<file path="src/rtl/manchester_decoder.sv">
// manchester_decoder: recovers pair alignment on a Manchester line (one half-bit per clk), decodes bits, flags violations, packs MSB-first words
// Ports: clk, rst_n (async active-low) | z_in line | bit_out/bit_valid decoded bit | word_out/word_valid assembled word
//        locked alignment established | code_err violation while locked | err_count saturating violation count
//        (err_count exists only when MANCHESTER_DEC_ERRCNT_EN is defined)
module manchester_decoder #(
    parameter int WIDTH      = 8,
    parameter int LOCK_COUNT = 4
) (
    input  logic             clk,
    input  logic             rst_n,
    input  logic             z_in,
    output logic             bit_out,
    output logic             bit_valid,
    output logic [WIDTH-1:0] word_out,
    output logic             word_valid,
    output logic             locked,
    output logic             code_err
`ifdef MANCHESTER_DEC_ERRCNT_EN
    ,
    output logic [7:0]       err_count
`endif
);
    localparam int CW = $clog2(WIDTH);
    typedef enum logic {HUNT, LOCKED} state_t;
    state_t           state_q, state_d;
    logic             z_q, first_q, first_d, phase_q, phase_d, pend_q, pend_d;
    logic [3:0]       good_cnt_q, good_cnt_d;
    logic [CW-1:0]    bit_cnt_q, bit_cnt_d;
    logic [WIDTH-1:0] shift_q, shift_d, word_q, word_d, shifted;
    logic             bit_q, bit_d, bit_valid_q, bit_valid_d;
    logic             word_valid_q, word_valid_d, code_err_q, code_err_d;
    logic             valid, slip, cur_phase;
`ifdef MANCHESTER_DEC_ERRCNT_EN
    logic [7:0]       err_cnt_q, err_cnt_d;
`endif
    always_comb begin
        valid     = first_q ^ z_q;
        // pend_q: z_q holds a second half and first_q its first half, so the pair is evaluated now
        slip      = pend_q & ~valid;
        // a slip reuses the just-captured second half as the next first half
        cur_phase = slip | phase_q;
        first_d   = cur_phase ? z_q : first_q;
        pend_d    = cur_phase;
        phase_d   = ~cur_phase;
        shifted   = {shift_q[WIDTH-2:0], first_q};
        state_d      = state_q;
        good_cnt_d   = good_cnt_q;
        bit_cnt_d    = bit_cnt_q;
        shift_d      = shift_q;
        word_d       = word_q;
        bit_d        = bit_q;
        bit_valid_d  = 1'b0;
        word_valid_d = 1'b0;
        code_err_d   = 1'b0;
        if (pend_q) begin
            if (state_q == HUNT) begin
                good_cnt_d = valid ? good_cnt_q + 4'd1 : 4'd0;
                if (valid && (good_cnt_q + 4'd1) == 4'(LOCK_COUNT)) begin
                    state_d    = LOCKED;
                    good_cnt_d = 4'd0;
                    bit_cnt_d  = '0;
                end
            end else if (valid) begin
                bit_valid_d = 1'b1;
                bit_d       = first_q;
                shift_d     = shifted;
                bit_cnt_d   = (bit_cnt_q == CW'(WIDTH-1)) ? '0 : bit_cnt_q + 1'b1;
                if (bit_cnt_q == CW'(WIDTH-1)) begin
                    word_d       = shifted;
                    word_valid_d = 1'b1;
                end
            end else begin
                // violation while locked: drop the partial word and re-hunt
                code_err_d = 1'b1;
                state_d    = HUNT;
                good_cnt_d = 4'd0;
                bit_cnt_d  = '0;
            end
        end
`ifdef MANCHESTER_DEC_ERRCNT_EN
        err_cnt_d = err_cnt_q + {7'd0, code_err_d & (err_cnt_q != 8'hFF)};
`endif
    end
    always_ff @(posedge clk or negedge rst_n) begin
        if (!rst_n) begin
            state_q      <= HUNT;
            z_q          <= 1'b0;
            first_q      <= 1'b0;
            phase_q      <= 1'b0;
            pend_q       <= 1'b0;
            good_cnt_q   <= 4'd0;
            bit_cnt_q    <= '0;
            shift_q      <= '0;
            word_q       <= '0;
            bit_q        <= 1'b0;
            bit_valid_q  <= 1'b0;
            word_valid_q <= 1'b0;
            code_err_q   <= 1'b0;
`ifdef MANCHESTER_DEC_ERRCNT_EN
            err_cnt_q    <= 8'd0;
`endif
        end else begin
            state_q      <= state_d;
            z_q          <= z_in;
            first_q      <= first_d;
            phase_q      <= phase_d;
            pend_q       <= pend_d;
            good_cnt_q   <= good_cnt_d;
            bit_cnt_q    <= bit_cnt_d;
            shift_q      <= shift_d;
            word_q       <= word_d;
            bit_q        <= bit_d;
            bit_valid_q  <= bit_valid_d;
            word_valid_q <= word_valid_d;
            code_err_q   <= code_err_d;
`ifdef MANCHESTER_DEC_ERRCNT_EN
            err_cnt_q    <= err_cnt_d;
`endif
        end
    end
    assign bit_out    = bit_q;
    assign bit_valid  = bit_valid_q;
    assign word_out   = word_q;
    assign word_valid = word_valid_q;
    assign locked     = (state_q == LOCKED);
    assign code_err   = code_err_q;
`ifdef MANCHESTER_DEC_ERRCNT_EN
    assign err_count  = err_cnt_q;
`endif
endmodule

</file>
<file path="config.mk">
export PLATFORM = asap7
export DESIGN_NAME = manchester_decoder
export DESIGN_NICKNAME = d
export VERILOG_FILES = /design/src/rtl/manchester_decoder.sv
export SDC_FILE = /design/constraint.sdc
export NUM_CORES = 1
export LEC_CHECK = 0
export BUFFER_PORTS_ARGS = -buffer_cell BUFx2_ASAP7_75t_R
export CORE_UTILIZATION = 49
export CORNER = TC
export CTS_CLUSTER_DIAMETER = 40
export CTS_CLUSTER_SIZE = 16
export DETAILED_ROUTE_END_ITERATION = 6
export PLACE_DENSITY = 0.7
export SETUP_SLACK_MARGIN = 50.0
export SLEW_MARGIN = 20
export SYNTH_ARGS = -nofsm -noshare
export SYNTH_HDL_FRONTEND = slang
export SYNTH_SLANG_ARGS = --single-unit
</file>
<file path="constraint.sdc">
# times in ps, capacitances in fF
create_clock -name clk -period 700 [get_ports clk]
set_input_delay 35 -clock clk [delete_from_list [all_inputs] [get_ports clk]]
set_output_delay 35 -clock clk [all_outputs]
set_load 2 [all_outputs]
</file>
### After elaboration in Yosys (flattened, before gate mapping)

Index checks and enable logic that the tools add are counted.

* $add $sub $neg: 2
* equality and inequality tests: 3
* multiplexer cells: 20
* bitwise gates (word level): 5
* reduce and logical (&&, ||, !) cells: 6

Operator list (count)
* 4-bit 2-to-1 mux: 4
* 1-bit 2-to-1 mux: 12
* 3-bit 2-to-1 mux: 4
* 4-bit by 1-bit adder with 4-bit output (second input constant): 1
* 4-bit by 3-bit equality test with 1-bit output (second input constant): 1
* 2-bit AND reduction: 2
* 4-bit AND reduction: 1
* 3-bit by 1-bit adder with 3-bit output (second input constant): 1
* 3-bit equality test (second input constant): 1
* 3-bit AND reduction: 1
* 2-bit != test (second input constant): 1
* 1-bit NOT: 2
* 2-bit nonzero test: 1
* 1-bit AND: 1
* 1-bit logical AND: 1
* 1-bit OR: 1
* 1-bit XOR: 1

* register bits after elaboration: 31
* output and inout port bits: 13

### Depth between registers and ports, before layout

Gate-level depths: netlist of the first run.

* word-level depth: 5
* mapped depth: 8
* gate-level depth less buffers: 6

### Least setup slack after synthesis of the first run

No wires, ideal clock.

* path type: reg2reg
* from: register first_q
* to: register word_q[1], in the netlist word_out[1]
* library setup time: 18.8 ps
* arrival time: 263.2 ps
* required time: 681.2 ps
* path slack: 417.9 ps
* cell stages (with the launch flop): 7
* path through: DFFASRHQNx1 -> XOR2x2 -> NAND2x2 -> OR4x2 -> INVx4 -> BUFx12f -> OA21x2

* cells in the longest elaborated chain, start to end: 2

Ends and longest elaborated chain
* start: declaration: RTL line 26 `logic z_q, first_q, first_d, phase_q, phase_d, pend_q, pend_d;`
* start signal: assignment: RTL line 105 `first_q <= first_d;`
* 1-bit XOR: RTL line 37 `valid = first_q ^ z_q;`
* 4-bit AND reduction (no source line)
* end signal: assignment: RTL line 111 `word_q <= word_d;`
* end: declaration: RTL line 29 `logic [WIDTH-1:0] shift_q, shift_d, word_q, word_d, shifted;`

No other way between the ends.
A chain may end at the register's enable or synchronous reset.

### Worst setup path in the final report of the first run

* from: register pend_q
* to: register word_q[6], in the netlist word_out[6]

* cells in the longest elaborated chain, start to end: 1

Ends and longest elaborated chain
* start: declaration: RTL line 26
* start signal: assignment: RTL line 107 `pend_q <= pend_d;`
* 4-bit AND reduction (no source line)

No other way between the ends.

==> flow_metrics.py, run 1 <==
metrics = {
    "sta": {
        "finClkSkew_ps": 4.07,
        "relSlewSlack": 0.600,
        "fin_crit_ps": 323,
        "worst_pin_slew_ps": 128,
        "clock.fmax_ghz": 3.09,
        "slew_violations": 0,
        "grt_setup_unrepaired": "no",
        "setup_viol": 0,
        "setup_tns_ps": 0,
        "hold_viol": 0,
        "period_share": 0.462,
    },
    "clock_network": {
        "cts_buffers": 5,
        "clock-sinks": 30,
        "clk_latency_ps": 50,
        "cts.path.max_buffers": 2,
        "htree_levels": 2,
        "tritoncts": "done",
        "clk_pin_slew_ps": 29,
        "root_buffer": "BUFx2",
    },
    "drt": {
        "drtAntennaViolNets": 0,
        "wl_per_cell_um": 1.37,
        "drt_iter0_drc": 14,
        "viasPerCell": 5.67,
        "drc_errors": 0,
        "dr.pass1.iters": 2,
        "m4WireLength_um": 25,
        "routed_wirelength_um": 313,
        "num_vias": 1293,
        "m3_length_um": 171,
        "wirelength_m2_um": 107,
    },
    "global_routing": {
        "grt_pass1_vias": 1223,
        "grt_pass1_wl_um": 522,
        "grt_usage": 0.0603,
        "grt_max_degree": 31,
        "grt-ovfl-total": 0,
    },
    "floorplan": {
        "num_rows": 23,
        "die_w_um": 8.47,
        "core_area_um2": 39.9,
        "num_io_pins": 16,
        "dieArea_um2": 71.7,
        "start_util": 0.514,
        "die_h_um": 8.47,
    },
    "placement": {
        "place_inst": 218,
        "place_area_um2": 23.6,
        "hpwl_um": 230,
        "globalplace.congestion": 0.490,
        "port_buffers": 15,
    },
    "finish": {
        "drive_gt1_frac": 0.258,
        "final_area_um2": 24.6,
        "area_growth_pct": 20.1,
        "diodes": 0,
        "fillers": 210,
        "fin_util": 0.617,
        "layout.cells.non_filler": 228,
        "final_cell_mix": "DFFASRHQNx1 (30), TIEHIx1 (30), INVx1 (24), BUFx2 (23), OA21x2 (13)",
        "fin_nets": 184,
    },
    "synthesis": {
        "seq_area_frac_synth": 0.555,
        "yosysWarnings": 1,
        "syn-cell-area_um2": 20.5,
        "synth_cells": 133,
        "synth_top_area_frac": 0.555,
        "syn_avg_cell_area_um2": 0.154,
        "yosysTopAreaCell": "DFFASRHQNx1",
        "synth_cell_type_count": 26,
        "synthTopCellsByArea": "DFFASRHQNx1 (55%), OA21x2 (6.5%), INVx1 (5.1%), NAND2x1 (5.1%), AOI21x1 (3.4%)",
        "synth.ff_latch_count": 30,
    },
    "power": {
        "vdd_drop_max_mv": 1.79,
        "powerDensity_mw_per_mm2": 6500,
        "p_leak_uw": 0.0165,
        "p_total_uw": 160,
    },
    "job": {
        "max_cap_viol_count": 0,
    },
    "worst_setup_path": {
        "worstPathMaxFanout": 15,
        "criticalPathCategory": "register to register",
        "cp_data_arrival_time_ps": 357,
        "critPathCaptureType": "register",
        "critPathRequiredTime_ps": 734,
        "start_kind": "register",
    },
    "outcome": {
        "status": "complete, no violations",
    },
    "min_path": {
        "worstHoldPathType": "input pin to asynchronous set/reset pin",
    },
}
==> Yosys cell counts <==
cell type / n
OR2x2: 2
AND4x1: 3
BUFx2: 4
DFFASRHQNx1: 30
TIEHIx1: 1
INVx4: 1
NAND2x2: 1
OAI22x1: 2
INVx1: 24
BUFx12f: 1
XNOR2x2: 1
OA21x2: 13
AOI21x1: 6
AND5x1: 3
NAND2x1: 12
OR3x1: 3
AO32x1: 1
OR4x2: 1
NOR2x1: 3
AND3x1: 5
OR4x1: 3
OA22x2: 1
AND2x2: 1
XOR2x2: 1
AO21x1: 6
OAI21x1: 4
==> cell families (layout without fill, tap and decap cells) <==
group / count (synthesis) / count (layout) / share of synthesized area
other cells: 1 / 30 / 0.00213
buf+inv: 30 / 50 / 0.0825
simple gates: 37 / 37 / 0.171
compound gates: 33 / 33 / 0.174
flops: 30 / 30 / 0.555
xor+xnor: 2 / 2 / 0.0156
==> worst max-delay path: stages, from the launching register on <==
cell and delay (ps):
DFFASRHQNx1 94, NOR2x1 59, NAND2x2 39, OR4x2 60, INVx4 23, OA21x2 27
==> routing by layer <==
layer / track usage / vias to the layer above / share of wire
M1: - / 502 / -
M2: 0.114 / 728 / 0.34
M3: 0.129 / 47 / 0.55
M4: 0.0300 / 14 / 0.080
M5: 0.0227 / 2 / 0.029
M6: 0 / 0 / 0
M7: 0 / - / 0
==> layout make-up <==
class / count / area, um2 / area share
Sequential cell: 30 / 11.4 / 0.462
Multi-Input combinational cell: 72 / 7.39 / 0.300
Tap cell: 46 / 1.34 / 0.0545
Tie cell: 30 / 1.31 / 0.0533
Timing Repair Buffer: 17 / 1.24 / 0.0504
Inverter: 25 / 1.14 / 0.0462
Clock buffer: 8 / 0.816 / 0.0332
==> repair_timing <==
| action | 4_1_cts | 5_1_grt |
|---|---|---|
| hold endpoints to repair | 1 | 0 |
| setup buffers | 0 | 0 |
| gates resized for setup | 0 | 0 |
| hold buffers | 2 | 0 |
==> stage by stage <==
step	setup WS, ps	hold WS, ps
5_1_grt	367	2.82
6_report	377	0.757
3_5_place_dp	384	40.8
4_1_cts	377	2.43
2_1_floorplan	418	13.8
3_3_place_gp	388	40.6
==> flip-flops by register name (all words and copies together) (netlist names), 3 cells and up <==
signal	cells
good_cnt_q	4
shift_q	7
bit_cnt_q	3
word_out	8
==> where the power goes <==
part	internal [uW]	total, uW	switching (uW)
Combinational	22.6	50.0	27.4
Sequential	56.1	73.9	17.8
Clock	19.3	36.2	16.9
==> final timing paths <==
kind,start,endpoint,slack [ps],cells after the start
setup / recovery,pend_q$_DFF_PN0_,word_out[6]$_DFFE_PN0P_,377,5
hold / removal,rst_n,word_out[1]$_DFFE_PN0P_,0.8,1
setup reg to reg,pend_q$_DFF_PN0_,word_out[6]$_DFFE_PN0P_,377,5
hold reg to reg,word_out[0]$_DFFE_PN0P_,word_out[0]$_DFFE_PN0P_,58,1
max in group asynchronous,rst_n,good_cnt_q[2]$_DFFE_PN0P_,667,1
min in group clk,z_in,z_q$_DFF_PN0_,16,3
Note: power is estimated with default switching activity, not from simulation.
==> run 2, diff against run 1 <==
- ABC_AREA: default -> 1
- clock period: 700 -> 330 ps (I/O delays scaled with it)
==> flow_metrics.py, run 2 <==
metrics = {
    "sta": {
        "period_share": 0.768,
        "fin_crit_ps": 254,
        "clock.fmax_ghz": 3.94,
        "setup_viol": 0,
        "worst_pin_slew_ps": 135,
        "hold_viol": 0,
        "setup_ws_ps": 76.4,
        "setup_tns_ps": 0,
        "grt_setup_unrepaired": "no",
        "slew_violations": 0,
        "finClkSkew_ps": 3.85,
        "relSlewSlack": 0.577,
    },
    "power": {
        "seqPwrFrac": 0.387,
        "p_switching_uw": 134,
        "p_comb_frac": 0.424,
        "sw_frac_of_total": 0.438,
        "vdd_drop_max_mv": 2.20,
        "p_int_uw": 172,
        "powerDensity_mw_per_mm2": 11700,
        "p_leak_uw": 0.0167,
        "clock_power_share": 0.189,
    },
    "floorplan": {
        "die_h_um": 8.65,
        "die_w_um": 8.65,
        "num_io_pins": 16,
        "dieArea_um2": 74.7,
        "num_rows": 24,
        "core_area_um2": 42.7,
        "start_util": 0.507,
    },
    "drt": {
        "drc_errors": 0,
        "m3_length_um": 149,
        "wirelength_m2_um": 130,
        "drtAntennaViolNets": 0,
        "drt_iter0_drc": 18,
        "wl_per_cell_um": 1.25,
        "dr.pass1.iters": 3,
        "viasPerCell": 5.08,
        "m4WireLength_um": 23,
        "routed_wirelength_um": 312,
        "num_vias": 1266,
    },
    "synthesis": {
        "synth_cell_type_count": 21,
        "synthAdderAreaFrac": 0,
        "synthArstFlopShare": 1.00,
        "yosysTopAreaCell": "DFFASRHQNx1",
        "synth-main-ff-cell": "DFFASRHQNx1",
        "syn-cell-area_um2": 21.6,
        "synth_cells": 145,
        "synth_most_common_cell": "INVx1",
        "synthTopCellsByArea": "DFFASRHQNx1 (53%), NAND2x1 (8.1%), OAI21x1 (7.5%), INVx1 (6.3%), NOR2x1 (5.7%)",
        "syn_avg_cell_area_um2": 0.149,
        "synth_compound_area_frac": 0.160,
        "seq_area_frac_synth": 0.526,
        "yosys.area_share.simple": 0.191,
        "yosysWarnings": 1,
        "synth.ff_latch_count": 30,
        "synth_xor_area_frac": 0.0371,
        "synth_comb_area_leader": "simple AND/OR/NAND/NOR gates",
        "synth_top_area_frac": 0.526,
        "synth_common_cells": "INVx1 (31), DFFASRHQNx1 (30), NAND2x1 (20)",
    },
    "clock_network": {
        "tritoncts": "done",
        "cts.path.max_buffers": 2,
        "cts_buffers": 5,
        "root_buffer": "BUFx2",
        "clk_pin_slew_ps": 27,
        "htree_levels": 2,
        "cts_setup_buffers": 0,
        "clk_latency_ps": 49,
        "clock-sinks": 30,
    },
    "global_routing": {
        "use_m2": 0.130,
        "grt_max_degree": 31,
        "m4_usage": 0.0256,
        "grt_pass1_vias": 1222,
        "m3_usage": 0.104,
        "grt_pass1_wl_um": 543,
        "grt-ovfl-total": 0,
        "busiest_layer": "M2",
        "grt_usage": 0.0573,
    },
    "min_path": {
        "worstHoldPathType": "input pin to asynchronous set/reset pin",
    },
    "worst_setup_path": {
        "criticalPathCategory": "register to register",
        "critPathRequiredTime_ps": 361,
        "reg2regPathDepth": 6,
        "worstPathMaxFanout": 14,
        "reg2reg_slack_ps": 76,
        "r2r-end": "bit_cnt_q[0]$_DFFE_PN0P_",
        "cp_data_arrival_time_ps": 284,
        "critPathCaptureType": "register",
        "timing.rr.start": "z_q$_DFF_PN0_",
        "start_kind": "register",
    },
    "finish": {
        "diodes": 0,
        "fin_util": 0.610,
        "final_common_cell": "INVx1",
        "fin_nets": 203,
        "area_growth_pct": 20.4,
        "largest_reg_flops": 8,
        "drive_gt1_frac": 0.219,
        "final_cell_mix": "INVx1 (31), DFFASRHQNx1 (30), TIEHIx1 (30), BUFx2 (27), NAND2x1 (20)",
    },
    "placement": {
        "port_buffers": 15,
        "globalplace.congestion": 0.504,
        "hpwl_um": 236,
        "pre_cts_ws_ps": 75.1,
    },
    "outcome": {
        "status": "complete, no violations",
    },
    "job": {
        "max_cap_viol_count": 0,
    },
}
run 2: cell count changes in the layout (fill, tap and decap cells not counted), sizes merged, moves of 5 or more:
cell,before,now
INV,25,32
NOR2,3,16
OAI21,4,14
OA21,13,3
AND3,5,0
NAND2,13,22
run 2: layout make-up:
class / instances / area, um2
Tie cell: 30 / 1.31
Clock buffer: 7 / 0.510
Clock inverter: 1 / 0.0729
Multi-Input combinational cell: 80 / 8.40
Sequential cell: 30 / 11.4
Inverter: 31 / 1.36
Timing Repair Buffer: 22 / 1.63
Fill cell: 234 / 16.6
Tap cell: 48 / 1.40
run 2: cell families after synthesis:
kind of cell / Yosys count
xor gates and xnor gates: 5
and+or+nand+nor: 43
AOI/OAI and AO/OA: 32
buffers and inverters: 34
DFF: 30
other: 1
run 2: power by group through the flow:
stage | registers (uW) | logic, uW | clock network, uW
finish | 118 | 130 | 57.9
detailed placement | 121 | 128 | 0
floorplan | 118 | 113 | 0
global placement | 121 | 126 | 0
CTS | 119 | 130 | 58.8
global route | 120 | 136 | 61.9
run 2: how the worst max path moves through the flow:
stage / start / endpoint / slack [ps] / cells past startpoint
2_1_floorplan: z_q$_DFF_PN0_ / word_out[6]$_DFFE_PN0P_ / 86 / 6
3_3_place_gp: z_q$_DFF_PN0_ / bit_cnt_q[0]$_DFFE_PN0P_ / 79 / 6
3_5_place_dp: z_q$_DFF_PN0_ / bit_cnt_q[0]$_DFFE_PN0P_ / 75 / 6
4_1_cts: z_q$_DFF_PN0_ / bit_cnt_q[0]$_DFFE_PN0P_ / 75 / 6
5_1_grt: z_q$_DFF_PN0_ / bit_cnt_q[0]$_DFFE_PN0P_ / 66 / 6
6_report: z_q$_DFF_PN0_ / bit_cnt_q[0]$_DFFE_PN0P_ / 76 / 6
run 2: stage by stage:
stage / hold WS (ps) / instance area (um2) / total power (uW) / cells
finish: 11.9 / 26.1 / 306 / 249
global route: 11.9 / 26.1 / 318 / 249
CTS: 1.31 / 26.0 / 308 / 248
detailed placement: 22.1 / 25.1 / 250 / 236
global placement: 21.9 / 25.1 / 247 / 236
floorplan: -4.66 / 22.9 / 231 / 174
run 2: routing by layer:
metal / share of wire / up-vias
M1: - / 515
M7: 0 / -
M2: 0.42 / 693
M3: 0.48 / 49
M6: 0 / 0
M4: 0.074 / 9
M5: 0.029 / 0
run 2: what timing repair did:
action                                 CTS  global route
endpoints found under the hold margin   31             5
resized for setup                        0             0
hold buffers                             4             1
run 2: worst max-delay path, cell delays in order (launching register included):
cell and delay [ps]:
DFFASRHQNx1 75, XOR2x2 57, NAND2x2 16, BUFx3 34, INVx1 26, NAND2x1 15
OAI21x1 9
==> run 3, diff against run 2 <==
- clock period: 330 -> 260 ps (I/O delays scaled with it)
==> flow_metrics.py, run 3 (synthesized netlist as in run 2, its figures left out) <==
metrics = {
    "drt": {
        "dr.pass1.iters": 2,
        "wl_per_cell_um": 1.29,
        "routed_wirelength_um": 348,
        "drtAntennaViolNets": 0,
        "wirelength_m2_um": 126,
        "num_vias": 1388,
        "viasPerCell": 5.16,
        "drt_iter0_drc": 18,
        "m4WireLength_um": 30,
        "topRoutingLayerUsed": "M5",
        "m3_length_um": 179,
        "drc_errors": 0,
    },
    "finish": {
        "final_area_um2": 28.7,
        "drive_gt1_frac": 0.330,
        "fin_util": 0.672,
        "final_cell_mix": "DFFASRHQNx1 (30), TIEHIx1 (30), INVx1 (28), BUFx2 (24), BUFx3 (18)",
        "area_growth_pct": 32.5,
        "diodes": 0,
        "fin_nets": 224,
        "largest_reg_flops": 8,
    },
    "clock_network": {
        "clk_latency_ps": 49,
        "clock-sinks": 30,
        "cts_buffers": 5,
        "tritoncts": "done",
        "clk_pin_slew_ps": 28,
        "cts.path.max_buffers": 2,
        "htree_levels": 2,
        "root_buffer": "BUFx2",
    },
    "sta": {
        "fin_crit_ps": 218,
        "relSlewSlack": 0.586,
        "period_share": 0.839,
        "slew_violations": 0,
        "hold_viol": 0,
        "setup_viol": 0,
        "grt_setup_unrepaired": "yes",
        "setup_tns_ps": 0,
        "finClkSkew_ps": 3.94,
        "clock.fmax_ghz": 4.59,
        "worst_pin_slew_ps": 133,
    },
    "floorplan": {
        "die_w_um": 8.65,
        "num_io_pins": 16,
        "num_rows": 24,
        "start_util": 0.507,
        "die_h_um": 8.65,
        "core_area_um2": 42.7,
        "dieArea_um2": 74.7,
    },
    "worst_setup_path": {
        "cp_data_arrival_time_ps": 250,
        "cp_num_buf_inv": 1,
        "criticalPathCategory": "register to register",
        "critPathRequiredTime_ps": 292,
        "start_kind": "register",
        "reg2reg_slack_ps": 42,
        "critPathCaptureType": "register",
        "path_delay_family": "flip-flops",
        "timing.rr.start": "first_q$_DFFE_PN0P_",
        "crit_end": "word_out[4]$_DFFE_PN0P_",
        "worstPathMaxFanout": 6,
        "r2r-end": "word_out[4]$_DFFE_PN0P_",
        "reg2regPathDepth": 6,
        "cpPeakStageDelay_ps": 67,
        "cp.depth": 6,
        "critPathLaunch": "first_q$_DFFE_PN0P_",
        "crit_chain": "XOR2x2, NAND2x2, NOR2x2, BUFx6f, NAND2x1, OAI21x1",
        "worst_path_max_delay_cell": "DFFASRHQNx1",
    },
    "power": {
        "clock_power_share": 0.168,
        "powerDensity_mw_per_mm2": 16200,
        "p_switching_uw": 191,
        "p_total_uw": 466,
        "p_leak_uw": 0.0214,
        "vdd_drop_max_mv": 3.82,
        "p_comb_frac": 0.518,
        "p_int_uw": 275,
        "seqPwrFrac": 0.314,
        "sw_frac_of_total": 0.410,
    },
    "global_routing": {
        "grt_max_degree": 31,
        "grt-ovfl-total": 0,
        "grt_usage": 0.0624,
        "grt_pass1_vias": 1299,
        "grt_pass1_wl_um": 583,
    },
    "placement": {
        "place_area_um2": 25.3,
        "port_buffers": 15,
        "globalplace.congestion": 0.479,
        "hpwl_um": 233,
    },
    "job": {
        "max_cap_viol_count": 0,
    },
    "min_path": {
        "worstHoldPathType": "input pin to asynchronous set/reset pin",
    },
    "outcome": {
        "status": "complete, no violations",
    },
}
[run 3: changes by cell type in the layout (fill, tap and decap cells not counted)]
cell,change
NAND2x1,-6
INVx2,+3
INVx1,-3
BUFx3,+16
BUFx2,-3
NAND2x2,+6
BUFx6f,+6
BUFx8,+1
[run 3: layout make-up]
cell class	instances	area, um2
clock buffers	6	0.539
tie cells	30	1.31
well taps	48	1.40
multi-input cells	80	8.75
repair buffers	43	3.83
clock inverters	1	0.0729
fillers	233	14.0
inverters	31	1.40
flip-flops and latches	30	11.4
[run 3: repair_timing]
action / in CTS / in global routing
setup buffers: 16 / 2
hold endpoints to repair: 31 / 0
gates cloned: 1 / 0
gates resized for setup: 11 / 3
pin swaps: 8 / 13
hold buffers: 5 / 0
setup endpoints to repair: 23 / 21
[run 3: how the worst min path moves through the flow]
stage / end / depth (start not counted) / start / slack (ps)
after floorplan: bit_cnt_q[0]$_DFFE_PN0P_ / 0 / rst_n / -8
after global placement: z_q$_DFF_PN0_ / 1 / z_in / 18
after detailed placement: z_q$_DFF_PN0_ / 1 / z_in / 19
after CTS: z_q$_DFF_PN0_ / 4 / z_in / 9
after global routing: z_q$_DFF_PN0_ / 4 / z_in / 8
final: word_out[1]$_DFFE_PN0P_ / 3 / rst_n / 10
[run 3: through the flow]
| stage | hold WS [ps] | instances | setup WS [ps] |
|---|---|---|---|
| final | 9.97 | 269 | 41.9 |
| after global routing | 7.72 | 269 | 37.2 |
| after CTS | 9.44 | 267 | 45.3 |
| after detailed placement | 18.7 | 238 | 5.84 |
| after global placement | 18.4 | 238 | 12.5 |
| after floorplan | -8.16 | 174 | 19.9 |
[run 3: routing by layer]
layer,up-vias,GRT usage
M1,556,-
M2,764,0.128
M3,55,0.122
M4,13,0.0316
M5,0,0.0239
M6,0,0
M7,-,0
[run 3: worst register-to-register path, stage by stage (launching register included)]
cell,delay (ps)
DFFASRHQNx1,67
XOR2x2,49
NAND2x2,18
NOR2x2,18
BUFx6f,25
NAND2x1,15
OAI21x1,9
[run 3: power groups by stage]
| stage | sequential [uW] | clock (uW) | combinational, uW |
|---|---|---|---|
| floorplan | 150 | 0 | 143 |
| global placement | 151 | 0 | 167 |
| detailed placement | 152 | 0 | 169 |
| CTS | 146 | 79.5 | 227 |
| global route | 148 | 83.9 | 251 |
| finish | 146 | 78.2 | 241 |
